**src/rtl/atm_account_bank.sv**
```systemverilog
// atm_account_bank: account register-file (balance, PIN, lock bit) plus a
// per-session PIN authenticator feeding the ATM control FSM. Next-state and
// output decode is combinational; every output is taken from a register.
module atm_account_bank #(
  parameter int balance_width = 20,
  parameter int acct_width    = 3,
  parameter int pin_width     = 16,
  parameter int max_tries     = 3
) (
  input  logic                     clk,
  input  logic                     rst,
  input  logic                     card_in,
  input  logic [acct_width-1:0]    acct_id,
  input  logic                     pin_valid,
  input  logic [pin_width-1:0]     pin,
  input  logic                     op_done,
  input  logic                     error,
  input  logic [balance_width-1:0] balance,
  input  logic                     prog_en,
  input  logic [acct_width-1:0]    prog_acct,
  input  logic [pin_width-1:0]     prog_pin,
  input  logic [balance_width-1:0] prog_balance,
  output logic [balance_width-1:0] current_balance,
  output logic                     wrong_psw,
  output logic                     pin_bad,
  output logic                     locked,
  output logic                     busy
);

  localparam int         NACCT = 2 ** acct_width;
  localparam logic [2:0] MAX_T = 3'(max_tries);

  typedef enum logic [2:0] {S_IDLE, S_LOAD, S_WAIT, S_AUTH, S_LOCK} state_t;

  // account store
  logic [balance_width-1:0] bal_q  [NACCT];
  logic [pin_width-1:0]     pin_q  [NACCT];
  logic [NACCT-1:0]         lock_q;

  // session state
  state_t                   state_q, state_d;
  logic [acct_width-1:0]    acct_q, acct_d;
  logic [2:0]               tries_q, tries_d;
  logic                     card_prev_q;
  logic                     wr_bal, wr_lock;

  // registered outputs
  logic [balance_width-1:0] cur_bal_q, cur_bal_d;
  logic                     wrong_q, wrong_d;
  logic                     pin_bad_q, pin_bad_d;
  logic                     locked_q, locked_d;
  logic                     busy_q, busy_d;

  // Session FSM decode; outputs are derived from the next state so they
  // line up with the state register one edge after the triggering input.
  always_comb begin
    state_d   = state_q;
    acct_d    = acct_q;
    tries_d   = tries_q;
    wr_bal    = 1'b0;
    wr_lock   = 1'b0;
    pin_bad_d = 1'b0;
    case (state_q)
      S_IDLE: begin
        if (card_in && !card_prev_q) begin
          acct_d  = acct_id;
          state_d = S_LOAD;
        end
      end
      S_LOAD: begin
        tries_d = '0;
        if (!card_in)              state_d = S_IDLE;
        else if (lock_q[acct_q])   state_d = S_LOCK;
        else                       state_d = S_WAIT;
      end
      S_WAIT: begin
        if (!card_in) begin
          state_d = S_IDLE;
          tries_d = '0;
        end else if (pin_valid) begin
          if (pin == pin_q[acct_q]) begin
            state_d = S_AUTH;
          end else begin
            pin_bad_d = 1'b1;
            tries_d   = tries_q + 3'd1;
            if (tries_q + 3'd1 == MAX_T) begin
              wr_lock = 1'b1;
              state_d = S_LOCK;
            end
          end
        end
      end
      S_AUTH: begin
        // a commit coinciding with card removal still lands
        wr_bal = op_done && !error;
        if (!card_in) begin
          state_d = S_IDLE;
          tries_d = '0;
        end
      end
      S_LOCK: begin
        if (!card_in) begin
          state_d = S_IDLE;
          tries_d = '0;
        end
      end
      default: state_d = S_IDLE;
    endcase

    busy_d    = (state_d != S_IDLE);
    wrong_d   = (state_d != S_AUTH);
    locked_d  = (state_d == S_LOCK);
    cur_bal_d = '0;
    if (state_d == S_AUTH)
      cur_bal_d = wr_bal ? balance : bal_q[acct_q];
  end

  // State, account store and output registers with synchronous reset
  always_ff @(posedge clk) begin
    if (!rst) begin
      state_q     <= S_IDLE;
      acct_q      <= '0;
      tries_q     <= '0;
      card_prev_q <= 1'b0;
      lock_q      <= '0;
      for (int i = 0; i < NACCT; i++) begin
        bal_q[i] <= '0;
        pin_q[i] <= '0;
      end
      cur_bal_q   <= '0;
      wrong_q     <= 1'b1;
      pin_bad_q   <= 1'b0;
      locked_q    <= 1'b0;
      busy_q      <= 1'b0;
    end else begin
      state_q     <= state_d;
      acct_q      <= acct_d;
      tries_q     <= tries_d;
      card_prev_q <= card_in;
      // admin programming only while no session is open
      if (state_q == S_IDLE && prog_en) begin
        pin_q[prog_acct]  <= prog_pin;
        bal_q[prog_acct]  <= prog_balance;
        lock_q[prog_acct] <= 1'b0;
      end
      if (wr_bal)  bal_q[acct_q]  <= balance;
      if (wr_lock) lock_q[acct_q] <= 1'b1;
      cur_bal_q   <= cur_bal_d;
      wrong_q     <= wrong_d;
      pin_bad_q   <= pin_bad_d;
      locked_q    <= locked_d;
      busy_q      <= busy_d;
    end
  end

  assign current_balance = cur_bal_q;
  assign wrong_psw       = wrong_q;
  assign pin_bad         = pin_bad_q;
  assign locked          = locked_q;
  assign busy            = busy_q;

endmodule

```
**config.mk**
```make
export PLATFORM = asap7
export DESIGN_NAME = atm_account_bank
export DESIGN_NICKNAME = d
export VERILOG_FILES = /design/src/rtl/atm_account_bank.sv
export SDC_FILE = /design/constraint.sdc
export NUM_CORES = 1
export LEC_CHECK = 0
export CAP_MARGIN = 0
export CORE_UTILIZATION = 60
export CORNER = TC
export CTS_CLUSTER_SIZE = 10
export DETAILED_ROUTE_END_ITERATION = 6
export DONT_BUFFER_PORTS = 1
export PLACE_DENSITY = 0.79
export SETUP_SLACK_MARGIN = 20.0
export SYNTH_ARGS = -nofsm -noshare
export SYNTH_HDL_FRONTEND = slang
export SYNTH_SLANG_ARGS = --single-unit
```
**constraint.sdc**
```tcl
# times in ps, capacitances in fF
create_clock -name clk -period 720 [get_ports clk]
set_input_delay 36 -clock clk [delete_from_list [all_inputs] [get_ports clk]]
set_output_delay 36 -clock clk [all_outputs]
set_load 3 [all_outputs]
```
* After elaboration in Yosys (flattened, before gate mapping)
Memory sizes are Yosys's and may differ from the RTL's. A register that Yosys moved wholly into a read port is not among the register bits.
Index checks and enable logic that the tools add are counted.
** Storage, ports and cells
- Flip-flop bits (word level) :: 22
- Bits in latches :: 0
- Bits in writable memories :: 288
- Memory bits (read-only) :: 0
- Output and inout port bits :: 24
- Logic and storage cells :: 98
- Memories :: 2
** Operators by class
- $add $sub $neg :: 1
- $mul :: 0
- Divide/modulo/power cells :: 0
- Magnitude comparators :: 4
- Equal/unequal tests :: 12
- Shift-type cells :: 0
- Mux-type cells :: 48
- Bitwise operators :: 3
- Reduce and logical (&&, ||, !) cells :: 19
** Memories
- bal_q :: words 8, width 20, read ports 1, clocked after memory_dff 1, wr ports 8, RTL line 36 : logic [balance_width-1:0] bal_q [NACCT];
- pin_q :: words 8, width 16, read ports 1, clocked after memory_dff 1, wr ports 8, RTL line 37 : logic [pin_width-1:0] pin_q [NACCT];
** Operators with widths (count)
- $mux W3 :: 17
- $mux W20 :: 2
- $reduce_or A20 Y1 :: 2
- $mux W8 :: 3
- $mux W1 :: 20
- $eq A16 B16 Y1 :: 1
- $mux W16 :: 1
- $reduce_or A16 Y1 :: 1
- $eq A3 B2 Y1 const B :: 4
- $pmux W3 S4 :: 1
- $pmux W3 S3 :: 1
- $and A8 B8 Y8 :: 1
- $lt A3 B4 Y1 const B :: 2
- $not A8 Y8 :: 1
- $or A8 B8 Y8 :: 1
- $reduce_and A4 Y1 :: 2
- $demux W1 S3 :: 2
- $eq A3 B3 Y1 const B :: 2
- $ge A3 B1 Y1 const B :: 2
- $ne A3 B3 Y1 const B :: 2
- $reduce_bool A3 Y1 :: 2
- $logic_and A1 B1 Y1 :: 5
- $reduce_and A2 Y1 :: 2
- $add A3 B1 Y3 const B :: 1
- 7 further kinds :: 9

* Longest topological paths before layout
Gate-level depths: netlist (run 1).
- Word-level depth :: 10
- Depth in mapped cells :: 12
- Depth with buffers taken out :: 9

* Worst setup path before layout (run 1)
OpenSTA, ideal clock, no wires.
- Path kind :: flip-flop to flip-flop
- From :: register with a tool-made name
- To :: register cur_bal_q[11] (netlist: current_balance[11]), read port of bal_q
- Setup time :: 20.2 ps
- Arrival :: 369.1 ps
- Data required time :: 699.8 ps
- Path slack :: 330.7 ps
- Stages on the path, launching flop included :: 12
- Path buffers :: 2
- Clock period less this slack :: 389.3 ps
- Cell sequence :: DFFHQNx1 INVx1 BUFx3 NAND2x1 AO32x1 OR3x1 AOI211x1 AND5x2 AO31x2 AO21x2 BUFx6f OA211x2
** RTL lines
- end: declaration :: RTL line 48 : logic [balance_width-1:0] cur_bal_q, cur_bal_d;

==> impl_results.html, run 1 <==
<table>
<tr><th>Metric</th><th>Value</th></tr>
<tr><th colspan="2">Status</th></tr>
<tr><td>Outcome</td><td>finished, final reports clean</td></tr>
<tr><th colspan="2">Floorplan</th></tr>
<tr><td>Total Die Area</td><td>455.9 um2</td></tr>
<tr><td>Floorplan die width</td><td>21.35 um</td></tr>
<tr><td>Core area</td><td>369.6 um2</td></tr>
<tr><td>Effective utilization at floorplan</td><td>60.81%</td></tr>
<tr><td>Num rows</td><td>71</td></tr>
<tr><td>Vert. Die Dim</td><td>21.35 um</td></tr>
<tr><td>I/O pin total</td><td>109</td></tr>
<tr><th colspan="2">Place</th></tr>
<tr><td>Port-buffer cells</td><td>0</td></tr>
<tr><td>Final weighted congestion in routability-driven placement</td><td>0.5951</td></tr>
<tr><td>Post-placement setup slack</td><td>218.2 ps</td></tr>
<tr><td>Post-detail-place hpwl</td><td>3100 um</td></tr>
<tr><th colspan="2">Run</th></tr>
<tr><td>Count of maximum capacitance violations</td><td>0</td></tr>
<tr><th colspan="2">Drt</th></tr>
<tr><td>Number of routed nets with antenna violations</td><td>0</td></tr>
<tr><td>Vias after detailed routing</td><td>17,257</td></tr>
<tr><td>Residual DRC</td><td>0</td></tr>
<tr><td>Amount of wire on M3 after detailed routing</td><td>2702 um</td></tr>
<tr><td>Routed wl M4</td><td>686 um</td></tr>
<tr><td>Vias per std cell</td><td>8.377</td></tr>
<tr><td>Detailed-route wire length per cell</td><td>2.644 um</td></tr>
<tr><td>Count of TritonRoute iterations in the first routing pass</td><td>4</td></tr>
<tr><td>Total detailed-routing wirelength</td><td>5446 um</td></tr>
<tr><td>Number of DRC violations after detailed-routing iteration 0</td><td>507</td></tr>
<tr><td>M2 wire length</td><td>1888 um</td></tr>
<tr><th colspan="2">Synthesis</th></tr>
<tr><td>Area share of and/or/nand/nor cells after synthesis</td><td>17.79%</td></tr>
<tr><td>Adder-cell share of the synthesized area</td><td>0%</td></tr>
<tr><td>Total of warnings raised by yosys</td><td>1</td></tr>
<tr><td>Sequential fraction of the synthesis area</td><td>43.08%</td></tr>
<tr><td>Synth Instances</td><td>1,781</td></tr>
<tr><td>Area share of xor/xnor cells in the synthesized design</td><td>0.4996%</td></tr>
<tr><td>Area fraction in compound gates after synthesis</td><td>27.83%</td></tr>
<tr><td>Post-synthesis area per instance</td><td>0.1262 um2</td></tr>
<tr><td>Flop and latch count out of synthesis</td><td>332</td></tr>
<tr><td>Area of the mapped netlist</td><td>224.7 um2</td></tr>
<tr><td>Number of distinct standard cells referenced by the synthesized netlist</td><td>42</td></tr>
<tr><td>Post-Synthesis Net Count</td><td>1,866</td></tr>
<tr><td>Largest family of logic cells by synthesized area</td><td>compound AO/OA/AOI/OAI gates</td></tr>
<tr><th colspan="2">STA</th></tr>
<tr><td>Relative slew slack</td><td>9.819%</td></tr>
<tr><td>Setup-violating endpoint count in the final report</td><td>0</td></tr>
<tr><td>Hold Violations, Final</td><td>0</td></tr>
<tr><td>Unrepaired setup endpoints after global routing</td><td>no</td></tr>
<tr><td>Transition time at the pin with the least slew margin</td><td>288.6 ps</td></tr>
<tr><td>Final slew viol count</td><td>0</td></tr>
<tr><td>Fin Setup TNS</td><td>0 ps</td></tr>
<tr><td>Maximum clock frequency</td><td>1891 MHz</td></tr>
<tr><td>Final critical-path share of the clock period</td><td>73.44%</td></tr>
<tr><td>Period minus WS final</td><td>528.8 ps</td></tr>
<tr><td>Worst clock skew</td><td>8.807 ps</td></tr>
<tr><td>Final setup margin</td><td>191.2 ps</td></tr>
<tr><th colspan="2">Layout</th></tr>
<tr><td>Area added between synthesis and finish</td><td>7.714%</td></tr>
<tr><td>Number of nets in the finished design</td><td>1,983</td></tr>
<tr><td>Fraction of final layout cells with drive strength greater than 1</td><td>25.18%</td></tr>
<tr><td>Inserted Diodes</td><td>0</td></tr>
<tr><th colspan="2">Worst setup path</th></tr>
<tr><td>Worst reg-to-reg path cell count</td><td>10</td></tr>
<tr><td>Category of the critical setup timing path</td><td>reg -&gt; reg</td></tr>
<tr><td>Arrival time reported for the critical path endpoint</td><td>612 ps</td></tr>
<tr><td>Largest fanout of any net on the critical path</td><td>67</td></tr>
<tr><td>Data required time of the worst path</td><td>803 ps</td></tr>
<tr><td>Setup slack on the worst flop-to-flop path</td><td>191 ps</td></tr>
<tr><td>Startpoint kind of the worst setup timing path</td><td>flip-flop</td></tr>
<tr><td>Category of the worst setup path capture point</td><td>flip-flop</td></tr>
<tr><td>R2R Path End</td><td>current_balance[10]$_SDFF_PN0_</td></tr>
<tr><th colspan="2">Clock network</th></tr>
<tr><td>Number of clock buffers inserted by TritonCTS</td><td>40</td></tr>
<tr><td>CTS root buf</td><td>BUFx4_ASAP7_75t_R</td></tr>
<tr><td>Maximum level of the CTS H-tree</td><td>2</td></tr>
<tr><td>CTS tree</td><td>built</td></tr>
<tr><td>Clock transition at path regs</td><td>16 ps</td></tr>
<tr><td>Clock latency of the later-clocked register in the worst-skew pair</td><td>99 ps</td></tr>
<tr><td>Clock sinks</td><td>332</td></tr>
<tr><td>Number of buffers between clock root and the deepest sink</td><td>3</td></tr>
<tr><th colspan="2">Power and ir drop</th></tr>
<tr><td>Worst-case vdd ir drop</td><td>1.772 mV</td></tr>
<tr><td>P per Cell Area</td><td>4580 nW/um2</td></tr>
<tr><td>Static Leak</td><td>224.5 nW</td></tr>
<tr><th colspan="2">Min path</th></tr>
<tr><td>Instance count along the most critical hold path</td><td>3</td></tr>
<tr><td>Min-Delay Path Class</td><td>in -&gt; reg</td></tr>
<tr><td>Start point of the worst min-delay path</td><td>prog_balance[0]</td></tr>
<tr><td>Min-Delay Endpoint</td><td>bal_q[0][0]$_SDFFCE_PN0P_</td></tr>
<tr><th colspan="2">GRT</th></tr>
<tr><td>Global-route wire length before repair</td><td>8176 um</td></tr>
<tr><td>Total GRT Usage</td><td>13.97%</td></tr>
<tr><td>Vias in the first global route</td><td>15,529</td></tr>
<tr><td>Maximum number of pins on one net before global-route repair</td><td>198</td></tr>
<tr><td>Aggregate global routing overflow</td><td>0</td></tr>
</table>
-- power breakdown --
| part | total [mW] | internal, mW | switching (mW) |
|---|---|---|---|
| clock network | 0.412 | 0.226 | 0.187 |
| logic | 0.121 | 0.0515 | 0.0693 |
| registers | 0.575 | 0.566 | 0.00953 |
| total | 1.11 | 0.843 | 0.265 |
-- cell families after synthesis --
| family | after synthesis |
|---|---|
| compound gates | 558 |
| simple gates | 442 |
| buf+inv | 442 |
| flops | 332 |
| xor+xnor | 7 |
-- critical path, cell delays in order, from the launching register on --
cell                  delay (ps)
DFFHQNx2_ASAP7_75t_R          60
BUFx3_ASAP7_75t_R             71
AND2x2_ASAP7_75t_R            59
OA211x2_ASAP7_75t_R           39
AO21x1_ASAP7_75t_R            22
AO221x1_ASAP7_75t_R           31
XNOR2x2_ASAP7_75t_R           30
AND5x2_ASAP7_75t_R            44
AO31x2_ASAP7_75t_R            27
AO21x2_ASAP7_75t_R            56
OA211x2_ASAP7_75t_R           38
-- cells in the mapped netlist --
cell type	instances	share of area [%]
OA21x2_ASAP7_75t_R	21	0.95
OA222x2_ASAP7_75t_R	1	0.078
INVx1_ASAP7_75t_R	318	6.2
DFFHQNx1_ASAP7_75t_R	332	43
BUFx12f_ASAP7_75t_R	3	0.35
OR5x1_ASAP7_75t_R	4	0.21
OA211x2_ASAP7_75t_R	79	4.1
AO32x1_ASAP7_75t_R	26	1.3
OA31x2_ASAP7_75t_R	1	0.097
XOR2x2_ASAP7_75t_R	3	0.21
AND2x2_ASAP7_75t_R	29	1.1
BUFx2_ASAP7_75t_R	104	3.4
AOI21x1_ASAP7_75t_R	9	0.47
AO31x2_ASAP7_75t_R	1	0.10
AOI22x1_ASAP7_75t_R	3	0.19
AND2x4_ASAP7_75t_R	3	0.19
AO21x2_ASAP7_75t_R	1	0.045
OR3x1_ASAP7_75t_R	20	0.78
INVx3_ASAP7_75t_R	1	0.032
NOR2x1_ASAP7_75t_R	25	0.97
AOI221x1_ASAP7_75t_R	2	0.18
BUFx6f_ASAP7_75t_R	8	0.52
AO221x1_ASAP7_75t_R	3	0.19
AND3x1_ASAP7_75t_R	197	7.7
INVx2_ASAP7_75t_R	1	0.026
AO21x1_ASAP7_75t_R	222	8.6
NAND3x1_ASAP7_75t_R	1	0.071
BUFx3_ASAP7_75t_R	4	0.16
AOI211x1_ASAP7_75t_R	1	0.078
OR4x1_ASAP7_75t_R	2	0.091
AND4x1_ASAP7_75t_R	27	1.2
AND5x1_ASAP7_75t_R	2	0.10
NAND2x1_ASAP7_75t_R	124	4.8
AO22x1_ASAP7_75t_R	104	6.1
BUFx4f_ASAP7_75t_R	3	0.16
OA22x2_ASAP7_75t_R	69	4.5
OAI21x1_ASAP7_75t_R	14	0.73
NAND2x2_ASAP7_75t_R	1	0.065
AO33x2_ASAP7_75t_R	1	0.065
OR2x2_ASAP7_75t_R	5	0.19
XNOR2x2_ASAP7_75t_R	4	0.29
AND5x2_ASAP7_75t_R	2	0.26
-- routing by layer --
layer | global-route usage (%) | vias to the layer above | part of all wire (%)
M5 | 3.206 | 8 | 3.0
M6 | 0.08237 | 2 | 0.055
M3 | 29.35 | 1509 | 50
M7 | 0 | - | 0
M1 | - | 6337 | -
M2 | 31.67 | 9209 | 35
M4 | 3.565 | 192 | 13
-- layout make-up --
cell class,instances,area [um2]
Inverter,320,14.04
Clock buffer,62,8.850
Timing Repair Buffer,197,14.57
Multi-Input combinational cell,1007,103.6
Fill cell,1814,127.5
Tap cell,142,4.141
Sequential cell,332,96.83
-- sequential cells by signal, indices dropped and copies added, names as in the netlist, named ones only --
register	flops
wrong_psw	1
card_prev_q	1
pin_q	128
acct_q	3
lock_q	8
busy	1
bal_q	160
state_q	3
tries_q	3
pin_bad	1
current_balance	20
-- how the worst max path moves through the flow --
stage | start | end | slack, ps | depth (start not counted)
global route | flip-flop | current_balance[9]$_SDFF_PN0_ | 179 | 9
detailed placement | flip-flop | current_balance[15]$_SDFF_PN0_ | 218 | 10
CTS | acct_q[1]$_SDFFE_PN0P_ | current_balance[9]$_SDFF_PN0_ | 215 | 8
finish | flip-flop | current_balance[10]$_SDFF_PN0_ | 191 | 10
global placement | flip-flop | current_balance[14]$_SDFF_PN0_ | 222 | 10
floorplan | flip-flop | current_balance[11]$_SDFF_PN0_ | 331 | 11
-- placed cells by master, fill, tap and decap left out, types with 7 or more instances in the layout --
master and n:
BUFx2_ASAP7_75t_R 207, AND4x1_ASAP7_75t_R 27, NOR2x1_ASAP7_75t_R 25, DFFHQNx1_ASAP7_75t_R 331
AND2x2_ASAP7_75t_R 29, BUFx8_ASAP7_75t_R 38, INVx1_ASAP7_75t_R 318, AO32x1_ASAP7_75t_R 26
AO21x1_ASAP7_75t_R 222, OR3x1_ASAP7_75t_R 20, OA22x2_ASAP7_75t_R 69, OA21x2_ASAP7_75t_R 21
OAI21x1_ASAP7_75t_R 14, NAND2x1_ASAP7_75t_R 124, BUFx3_ASAP7_75t_R 7, OA211x2_ASAP7_75t_R 79
AOI21x1_ASAP7_75t_R 9, AO22x1_ASAP7_75t_R 104, AND3x1_ASAP7_75t_R 197
-- stage by stage --
stage	power, mW	cells	utilization [%]	hold WS [ps]	area, um2
2_1_floorplan	0.6852	1781	-	43.09	224.7
3_3_place_gp	0.6850	1808	59.33	43.70	219.3
3_5_place_dp	0.6861	1808	59.33	43.86	219.3
4_1_cts	1.104	2059	65.48	0.1386	242.0
5_1_grt	1.129	2060	65.50	0.6229	242.1
6_report	1.109	2060	65.50	4.943	242.1
-- repair_timing --
| item | CTS | global route |
|---|---|---|
| hold buffers | 189 | 1 |
| setup buffers | 0 | 0 |
| hold endpoints to repair | 325 | 2 |
Power figures use the tool's default switching activity.
==> run 2, diff against run 1 <==
--- a/config.mk
+++ b/config.mk
@@ -6,7 +6,7 @@
 export NUM_CORES = 1
 export LEC_CHECK = 0
 export CAP_MARGIN = 0
-export CORE_UTILIZATION = 60
+export CORE_UTILIZATION = 57
 export CORNER = TC
 export CTS_CLUSTER_SIZE = 10
 export DETAILED_ROUTE_END_ITERATION = 6
==> constraint.sdc (replaced) <==
# times in ps, capacitances in fF
create_clock -name clk -period 470 [get_ports clk]
set_input_delay 23.5 -clock clk [delete_from_list [all_inputs] [get_ports clk]]
set_output_delay 23.5 -clock clk [all_outputs]
set_load 3 [all_outputs]
==> impl_results.html, run 2 (synthesis results as in run 1) <==
<table>
<tr><th>Metric</th><th>Value</th></tr>
<tr><th colspan="2">Worst setup path</th></tr>
<tr><td>Critical Path Most Common Cell</td><td>BUFx3_ASAP7_75t_R</td></tr>
<tr><td>Series of cell instances along the critical path</td><td>INVx1 -&gt; AND4x2 -&gt; BUFx3 -&gt; AO32x1 -&gt; NAND2x1 -&gt; BUFx3 -&gt; AND3x1 -&gt; AO21x1 -&gt; BUFx2</td></tr>
<tr><td>Startpoint kind of the worst setup timing path</td><td>flip-flop</td></tr>
<tr><td>Category of the critical setup timing path</td><td>reg -&gt; reg</td></tr>
<tr><td>Buffers and inverters on the worst path</td><td>4 (+3)</td></tr>
<tr><td>Stage delay of the slowest cell on the critical path</td><td>71 ps (about the same)</td></tr>
<tr><td>Arrival time reported for the critical path endpoint</td><td>535 ps (-77 ps)</td></tr>
<tr><td>Crit path max-delay cell type</td><td>DFFHQNx1_ASAP7_75t_R</td></tr>
<tr><td>Data required time of the worst path</td><td>565 ps (-238 ps)</td></tr>
<tr><td>Worst path top cell family by delay</td><td>buffers and inverters</td></tr>
<tr><td>Largest fanout of any net on the critical path</td><td>20 (-70%)</td></tr>
<tr><td>Category of the worst setup path capture point</td><td>flip-flop</td></tr>
<tr><th colspan="2">Clock network</th></tr>
<tr><td>Clock sinks</td><td>332 (unchanged)</td></tr>
<tr><td>Clock transition at path regs</td><td>16 ps (about the same)</td></tr>
<tr><td>Clock latency of the later-clocked register in the worst-skew pair</td><td>102 ps (+3 ps)</td></tr>
<tr><td>Number of clock buffers inserted by TritonCTS</td><td>40 (unchanged)</td></tr>
<tr><td>CTS tree</td><td>built</td></tr>
<tr><td>Number of buffers between clock root and the deepest sink</td><td>3 (unchanged)</td></tr>
<tr><td>Buffers inserted during post-CTS setup optimization</td><td>0 (unchanged)</td></tr>
<tr><td>Maximum level of the CTS H-tree</td><td>2 (unchanged)</td></tr>
<tr><td>CTS root buf</td><td>BUFx4_ASAP7_75t_R</td></tr>
<tr><th colspan="2">Layout</th></tr>
<tr><td>Register area</td><td>96.83 um2 (unchanged)</td></tr>
<tr><td>Commonest non-fill, non-tap cell in the layout</td><td>DFFHQNx1_ASAP7_75t_R</td></tr>
<tr><td>Total of fill cells in the finished design</td><td>1,928 (+6.3%)</td></tr>
<tr><td>Fraction of final layout cells with drive strength greater than 1</td><td>27.59% (+2.4 points)</td></tr>
<tr><td>Largest register by flop count</td><td>bal_q</td></tr>
<tr><td>Multi-input gate area in the final layout</td><td>103.8 um2 (+0.17%)</td></tr>
<tr><td>Post-route core utilization</td><td>63.33% (-2.2 points)</td></tr>
<tr><td>Most used cells in the layout excluding fill and tap cells</td><td>DFFHQNx1_ASAP7_75t_R, INVx1_ASAP7_75t_R, BUFx2_ASAP7_75t_R</td></tr>
<tr><td>Flip-flop count of the largest register, all copies and words added</td><td>160 (unchanged)</td></tr>
<tr><td>Inserted Diodes</td><td>0 (unchanged)</td></tr>
<tr><td>Area added between synthesis and finish</td><td>10.09%</td></tr>
<tr><td>Number of nets in the finished design</td><td>2,049 (+3.3%)</td></tr>
<tr><th colspan="2">Run</th></tr>
<tr><td>Count of maximum capacitance violations</td><td>0 (unchanged)</td></tr>
<tr><th colspan="2">Drt</th></tr>
<tr><td>Detailed-route wire length per cell</td><td>2.646 um (about the same)</td></tr>
<tr><td>Vias after detailed routing</td><td>17,443 (+1.1%)</td></tr>
<tr><td>Amount of wire on M3 after detailed routing</td><td>2895 um (+7.1%)</td></tr>
<tr><td>Vias per std cell</td><td>8.208 (-2.0%)</td></tr>
<tr><td>Routed wl M4</td><td>711 um (+3.6%)</td></tr>
<tr><td>Residual DRC</td><td>0 (unchanged)</td></tr>
<tr><td>Count of TritonRoute iterations in the first routing pass</td><td>4 (unchanged)</td></tr>
<tr><td>Number of routed nets with antenna violations</td><td>0 (unchanged)</td></tr>
<tr><td>Total detailed-routing wirelength</td><td>5623 um (+3.3%)</td></tr>
<tr><td>Highest signal layer in the routed design</td><td>M6</td></tr>
<tr><td>Number of DRC violations after detailed-routing iteration 0</td><td>427 (-16%)</td></tr>
<tr><td>M2 wire length</td><td>1832 um (-3.0%)</td></tr>
<tr><th colspan="2">Floorplan</th></tr>
<tr><td>Core area</td><td>390.6 um2 (+5.7%)</td></tr>
<tr><td>Total Die Area</td><td>477.6 um2 (+4.8%)</td></tr>
<tr><td>I/O pin total</td><td>109 (unchanged)</td></tr>
<tr><td>Vert. Die Dim</td><td>21.86 um (+2.4%)</td></tr>
<tr><td>Floorplan die width</td><td>21.86 um (+2.4%)</td></tr>
<tr><td>Num rows</td><td>73 (+2.8%)</td></tr>
<tr><td>Effective utilization at floorplan</td><td>57.53% (-3.3 points)</td></tr>
<tr><th colspan="2">GRT</th></tr>
<tr><td>Maximum number of pins on one net before global-route repair</td><td>207 (+4.5%)</td></tr>
<tr><td>Vias in the first global route</td><td>15,671 (+0.91%)</td></tr>
<tr><td>Global-route wire length before repair</td><td>8401 um (+2.8%)</td></tr>
<tr><td>Total GRT Usage</td><td>13.76% (-0.22 points)</td></tr>
<tr><td>Aggregate global routing overflow</td><td>0 (unchanged)</td></tr>
<tr><th colspan="2">Place</th></tr>
<tr><td>Post-detail-place hpwl</td><td>3287 um (+6.0%)</td></tr>
<tr><td>Port-buffer cells</td><td>0 (unchanged)</td></tr>
<tr><td>Final weighted congestion in routability-driven placement</td><td>0.5877 (-1.2%)</td></tr>
<tr><th colspan="2">STA</th></tr>
<tr><td>Unrepaired setup endpoints after global routing</td><td>no</td></tr>
<tr><td>Maximum clock frequency</td><td>2271 MHz (+20%)</td></tr>
<tr><td>Hold Violations, Final</td><td>0 (unchanged)</td></tr>
<tr><td>Period minus WS final</td><td>440.3 ps (-88.52 ps)</td></tr>
<tr><td>Relative slew slack</td><td>-82.86% (-93 points)</td></tr>
<tr><td>Transition time at the pin with the least slew margin</td><td>585.1 ps (+296.6 ps)</td></tr>
<tr><td>Final slew viol count</td><td>165 (+165)</td></tr>
<tr><td>Final critical-path share of the clock period</td><td>93.67% (+20 points)</td></tr>
<tr><td>Setup-violating endpoint count in the final report</td><td>0 (unchanged)</td></tr>
<tr><td>Worst clock skew</td><td>7.112 ps (-1.696 ps)</td></tr>
<tr><td>Fin Setup TNS</td><td>0 ps (unchanged)</td></tr>
<tr><th colspan="2">Power and ir drop</th></tr>
<tr><td>P per Cell Area</td><td>6894 nW/um2 (+51%)</td></tr>
<tr><td>Static Leak</td><td>233.6 nW (+4.1%)</td></tr>
<tr><td>Worst-case vdd ir drop</td><td>3.095 mV (+75%)</td></tr>
<tr><th colspan="2">Status</th></tr>
<tr><td>Violations in the final reports</td><td>slew limit</td></tr>
<tr><td>Outcome</td><td>finished with violations</td></tr>
<tr><th colspan="2">Min path</th></tr>
<tr><td>Min-Delay Path Class</td><td>in -&gt; reg</td></tr>
</table>
==> run 2: cell types whose count changed in the layout (fill, tap and decap cells not counted), sizes merged <==
cell | before | now
BUF | 259 | 318
AO21 | 223 | 224
INV | 320 | 321
==> run 2: worst min-delay path, cell delays in order <==
cell	delay [ps]
BUFx2_ASAP7_75t_R	15
BUFx2_ASAP7_75t_R	17
BUFx2_ASAP7_75t_R	18
BUFx2_ASAP7_75t_R	24
AO22x1_ASAP7_75t_R	22
==> run 2: layout make-up <==
cell class                 count  share of cell area, %
tap                          146                  1.721
clock inverter                 1                0.04125
inverter                     320                  5.675
clock buffer                  56                  3.454
multi-input combinational   1008                  41.96
timing repair buffer         262                  8.009
sequential                   332                  39.14
==> run 2: per-stage QoR <==
| stage | power, mW | hold slack [ps] | std cells | instance area [um2] | setup slack, ps |
|---|---|---|---|---|---|
| detailed placement | 1.054 | 31.51 | 1831 | 221.3 | 33.81 |
| floorplan | 1.050 | 30.59 | 1781 | 224.7 | 80.68 |
| finish | 1.705 | 4.546 | 2125 | 247.4 | 29.73 |
| global placement | 1.052 | 31.09 | 1831 | 221.3 | 35.39 |
| CTS | 1.698 | 0.3444 | 2119 | 246.9 | 23.92 |
| global route | 1.738 | 0.2177 | 2125 | 247.4 | 27.77 |
==> run 2: layer usage <==
| layer | vias to the layer above | GRT usage, % |
|---|---|---|
| M4 | 172 | 3.240 |
| M5 | 3 | 3.503 |
| M6 | 0 | 0 |
| M2 | 9390 | 29.78 |
| M7 | - | 0 |
| M1 | 6466 | - |
| M3 | 1412 | 30.02 |
==> run 2: worst paths after layout <==
| path | from | end | slack [ps] | cells past startpoint |
|---|---|---|---|---|
| worst max-delay path | state_q[1]$_SDFF_PN0_ | bal_q[7][2]$_SDFFCE_PN0P_ | 30 | 9 |
| worst min-delay path | prog_pin[14] | pin_q[5][14]$_SDFFCE_PN0P_ | 5 | 5 |
| worst max register to register | state_q[1]$_SDFF_PN0_ | bal_q[7][2]$_SDFFCE_PN0P_ | 30 | 9 |
| worst min register to register | pin_q[5][10]$_SDFFCE_PN0P_ | pin_q[5][10]$_SDFFCE_PN0P_ | 67 | 2 |
==> run 2: power by group <==
group | switching [mW] | internal (mW) | total [mW] | leakage, nW
Clock | 0.290 | 0.342 | 0.632 | 11.5
Combinational | 0.111 | 0.0840 | 0.195 | 149
Sequential | 0.0122 | 0.866 | 0.879 | 73.0
==> run 2: what timing repair did <==
action	CTS	global route
hold endpoints to repair	331	9
hold buffers	231	5
endpoints found under the setup margin	0	17
==> run 3, diff against run 2 <==
--- a/config.mk
+++ b/config.mk
@@ -6,7 +6,9 @@
 export NUM_CORES = 1
 export LEC_CHECK = 0
 export CAP_MARGIN = 0
-export CORE_UTILIZATION = 57
+export CELL_PAD_IN_SITES_DETAIL_PLACEMENT = 0
+export CELL_PAD_IN_SITES_GLOBAL_PLACEMENT = 2
+export CORE_UTILIZATION = 38
 export CORNER = TC
 export CTS_CLUSTER_SIZE = 10
 export DETAILED_ROUTE_END_ITERATION = 6
==> impl_results.html, run 3 (synthesis results as in run 1) <==
<table>
<tr><th>Metric</th><th>Value</th></tr>
<tr><th colspan="2">Status</th></tr>
<tr><td>Outcome</td><td>finished, final reports clean</td></tr>
<tr><th colspan="2">Drt</th></tr>
<tr><td>M2 wire length</td><td>2501 um (+37%)</td></tr>
<tr><td>Total detailed-routing wirelength</td><td>6298 um (+12%)</td></tr>
<tr><td>Count of TritonRoute iterations in the first routing pass</td><td>4 (unchanged)</td></tr>
<tr><td>Amount of wire on M3 after detailed routing</td><td>3120 um (+7.8%)</td></tr>
<tr><td>Vias after detailed routing</td><td>17,273 (-0.97%)</td></tr>
<tr><td>Routed wl M4</td><td>481 um (-32%)</td></tr>
<tr><td>Highest signal layer in the routed design</td><td>M6</td></tr>
<tr><td>Detailed-route wire length per cell</td><td>2.929 um (+11%)</td></tr>
<tr><td>Vias per std cell</td><td>8.034 (-2.1%)</td></tr>
<tr><td>Number of DRC violations after detailed-routing iteration 0</td><td>350 (-18%)</td></tr>
<tr><td>Number of routed nets with antenna violations</td><td>0 (unchanged)</td></tr>
<tr><td>Residual DRC</td><td>0 (unchanged)</td></tr>
<tr><th colspan="2">STA</th></tr>
<tr><td>Hold slack</td><td>3.850 ps (-0.6961 ps)</td></tr>
<tr><td>Transition time at the pin with the least slew margin</td><td>239.1 ps (-346.0 ps)</td></tr>
<tr><td>Maximum clock frequency</td><td>2291 MHz (+0.86%)</td></tr>
<tr><td>Unrepaired setup endpoints after global routing</td><td>no</td></tr>
<tr><td>Final critical-path share of the clock period</td><td>92.88% (-0.80 points)</td></tr>
<tr><td>Relative slew slack</td><td>25.27% (+110 points)</td></tr>
<tr><td>Hold Violations, Final</td><td>0 (unchanged)</td></tr>
<tr><td>Period minus WS final</td><td>436.5 ps (-3.742 ps)</td></tr>
<tr><td>Final slew viol count</td><td>0 (-100%)</td></tr>
<tr><td>Worst clock skew</td><td>8.520 ps (+1.408 ps)</td></tr>
<tr><td>Setup-violating endpoint count in the final report</td><td>0 (unchanged)</td></tr>
<tr><td>Fin Setup TNS</td><td>0 ps (unchanged)</td></tr>
<tr><th colspan="2">Clock network</th></tr>
<tr><td>Clock latency of the later-clocked register in the worst-skew pair</td><td>93 ps (-9 ps)</td></tr>
<tr><td>Number of buffers between clock root and the deepest sink</td><td>3 (unchanged)</td></tr>
<tr><td>Maximum level of the CTS H-tree</td><td>2 (unchanged)</td></tr>
<tr><td>Clock transition at path regs</td><td>11 ps (-5 ps)</td></tr>
<tr><td>CTS tree</td><td>built</td></tr>
<tr><td>Number of clock buffers inserted by TritonCTS</td><td>39 (-2.5%)</td></tr>
<tr><td>Buffers inserted during post-CTS setup optimization</td><td>0 (unchanged)</td></tr>
<tr><td>CTS root buf</td><td>BUFx8_ASAP7_75t_R</td></tr>
<tr><td>Clock sinks</td><td>332 (unchanged)</td></tr>
<tr><th colspan="2">Worst setup path</th></tr>
<tr><td>Stage delay of the slowest cell on the critical path</td><td>66 ps (-5 ps)</td></tr>
<tr><td>Largest fanout of any net on the critical path</td><td>28 (+40%)</td></tr>
<tr><td>Critical Path Most Common Cell</td><td>OA211x2_ASAP7_75t_R</td></tr>
<tr><td>Category of the critical setup timing path</td><td>reg -&gt; reg</td></tr>
<tr><td>Startpoint kind of the worst setup timing path</td><td>flip-flop</td></tr>
<tr><td>Category of the worst setup path capture point</td><td>flip-flop</td></tr>
<tr><td>Crit path max-delay cell type</td><td>DFFHQNx2_ASAP7_75t_R</td></tr>
<tr><td>Series of cell instances along the critical path</td><td>BUFx6f -&gt; AND2x2 -&gt; OA211x2 -&gt; AO21x1 -&gt; AO221x1 -&gt; XNOR2x2 -&gt; AND5x2 -&gt; AO31x2 -&gt; AO21x2 -&gt; OA211x2</td></tr>
<tr><td>Arrival time reported for the critical path endpoint</td><td>511 ps (-24 ps)</td></tr>
<tr><td>Data required time of the worst path</td><td>544 ps (-21 ps)</td></tr>
<tr><td>Setup slack on the worst flop-to-flop path</td><td>33 ps (+4 ps)</td></tr>
<tr><td>Worst path top cell family by delay</td><td>compound AO/OA/AOI/OAI gates</td></tr>
<tr><td>Buffers and inverters on the worst path</td><td>1 (-3)</td></tr>
<tr><th colspan="2">GRT</th></tr>
<tr><td>Vias in the first global route</td><td>15,450 (-1.4%)</td></tr>
<tr><td>Global-route wire length before repair</td><td>9178 um (+9.2%)</td></tr>
<tr><td>Maximum number of pins on one net before global-route repair</td><td>193 (-6.8%)</td></tr>
<tr><td>Total GRT Usage</td><td>10.62% (-3.1 points)</td></tr>
<tr><td>Aggregate global routing overflow</td><td>0 (unchanged)</td></tr>
<tr><th colspan="2">Floorplan</th></tr>
<tr><td>Effective utilization at floorplan</td><td>38.57% (-19 points)</td></tr>
<tr><td>Total Die Area</td><td>692.6 um2 (+45%)</td></tr>
<tr><td>I/O pin total</td><td>109 (unchanged)</td></tr>
<tr><td>Vert. Die Dim</td><td>26.32 um (+20%)</td></tr>
<tr><td>Floorplan die width</td><td>26.32 um (+20%)</td></tr>
<tr><td>Num rows</td><td>89 (+22%)</td></tr>
<tr><td>Core area</td><td>582.6 um2 (+49%)</td></tr>
<tr><th colspan="2">Power and ir drop</th></tr>
<tr><td>P per Cell Area</td><td>7867 nW/um2 (+14%)</td></tr>
<tr><td>Worst-case vdd ir drop</td><td>2.851 mV (-7.9%)</td></tr>
<tr><td>Proportion of power drawn by the clock network</td><td>45.8% (+8.7 points)</td></tr>
<tr><td>Power spent charging and discharging nets</td><td>478.2 uW (+16%)</td></tr>
<tr><td>Internal</td><td>1.521 mW (+18%)</td></tr>
<tr><td>Fraction of power spent switching nets</td><td>23.92% (-0.30 points)</td></tr>
<tr><td>Total power after layout</td><td>1.999 mW (+17%)</td></tr>
<tr><td>Static Leak</td><td>245.3 nW (+5.0%)</td></tr>
<tr><td>Combinational group share of total power</td><td>9.9% (-1.5 points)</td></tr>
<tr><td>Seq pwr share</td><td>44.3% (-7.2 points)</td></tr>
<tr><th colspan="2">Layout</th></tr>
<tr><td>Number of nets in the finished design</td><td>2,048 (-0.049%)</td></tr>
<tr><td>Fraction of final layout cells with drive strength greater than 1</td><td>27.23% (-0.36 points)</td></tr>
<tr><td>Most used cells in the layout excluding fill and tap cells</td><td>DFFHQNx1_ASAP7_75t_R, INVx1_ASAP7_75t_R, BUFx2_ASAP7_75t_R</td></tr>
<tr><td>Post-route core utilization</td><td>43.61% (-20 points)</td></tr>
<tr><td>Area added between synthesis and finish</td><td>13.07%</td></tr>
<tr><td>Commonest non-fill, non-tap cell in the layout</td><td>DFFHQNx1_ASAP7_75t_R</td></tr>
<tr><td>Inserted Diodes</td><td>0 (unchanged)</td></tr>
<tr><td>Flip-flop count of the largest register, all copies and words added</td><td>160 (unchanged)</td></tr>
<tr><td>Largest register by flop count</td><td>bal_q</td></tr>
<tr><th colspan="2">Min path</th></tr>
<tr><td>Min-Delay Path Class</td><td>in -&gt; reg</td></tr>
<tr><td>Start point of the worst min-delay path</td><td>acct_id[1]</td></tr>
<tr><th colspan="2">Run</th></tr>
<tr><td>Count of maximum capacitance violations</td><td>0 (unchanged)</td></tr>
<tr><th colspan="2">Place</th></tr>
<tr><td>Port-buffer cells</td><td>0 (unchanged)</td></tr>
<tr><td>Post-detail-place hpwl</td><td>3718 um (+13%)</td></tr>
<tr><td>Final weighted congestion in routability-driven placement</td><td>0.5655 (-3.8%)</td></tr>
</table>
[run 3: stage by stage]
stage	worst slack, ps	instances	instance area [um2]
2_1_floorplan	80.68	1781	224.7
3_3_place_gp	34.21	1872	223.2
3_5_place_dp	31.40	1872	223.2
4_1_cts	30.03	2144	252.9
5_1_grt	26.58	2150	254.1
6_report	33.47	2150	254.1
[run 3: worst paths after layout]
kind	cells after the start	end
min	4	acct_q[1]$_SDFFE_PN0P_
min reg2reg	2	pin_q[5][10]$_SDFFCE_PN0P_
max reg2reg	10	current_balance[18]$_SDFF_PN0_
max	10	current_balance[18]$_SDFF_PN0_
[run 3: area by class of cell]
type                       count  area (um2)
multi-input combinational   1008       103.7
fill                        2873       328.5
clock inverter                 3      0.8456
inverter                     320       14.04
tap                          178       5.190
timing repair buffer         262       20.85
sequential                   332       96.83
clock buffer                  47       12.61
[run 3: worst register-to-register path, stage delays in order, from the launching register on]
cell,delay [ps]
DFFHQNx2_ASAP7_75t_R,66
BUFx6f_ASAP7_75t_R,34
AND2x2_ASAP7_75t_R,42
OA211x2_ASAP7_75t_R,37
AO21x1_ASAP7_75t_R,23
AO221x1_ASAP7_75t_R,32
XNOR2x2_ASAP7_75t_R,30
AND5x2_ASAP7_75t_R,43
AO31x2_ASAP7_75t_R,32
AO21x2_ASAP7_75t_R,41
OA211x2_ASAP7_75t_R,40
[run 3: power groups by stage]
stage	Combinational [mW]	Sequential (mW)	Clock (mW)
2_1_floorplan	0.147	0.902	0
3_3_place_gp	0.153	0.906	0
3_5_place_dp	0.153	0.905	0
4_1_cts	0.194	0.886	0.919
5_1_grt	0.207	0.885	0.950
6_report	0.198	0.886	0.915
[run 3: repair_timing]
action	in CTS	in global routing
endpoints found under the hold margin	328	21
hold buffers	222	3
endpoints found under the setup margin	0	15
[run 3: routing by layer]
layer,track usage (%),vias up
M5,2.470,2
M6,0,0
M4,1.871,170
M3,22.26,1019
M1,-,6458
M7,0,-
M2,24.77,9624
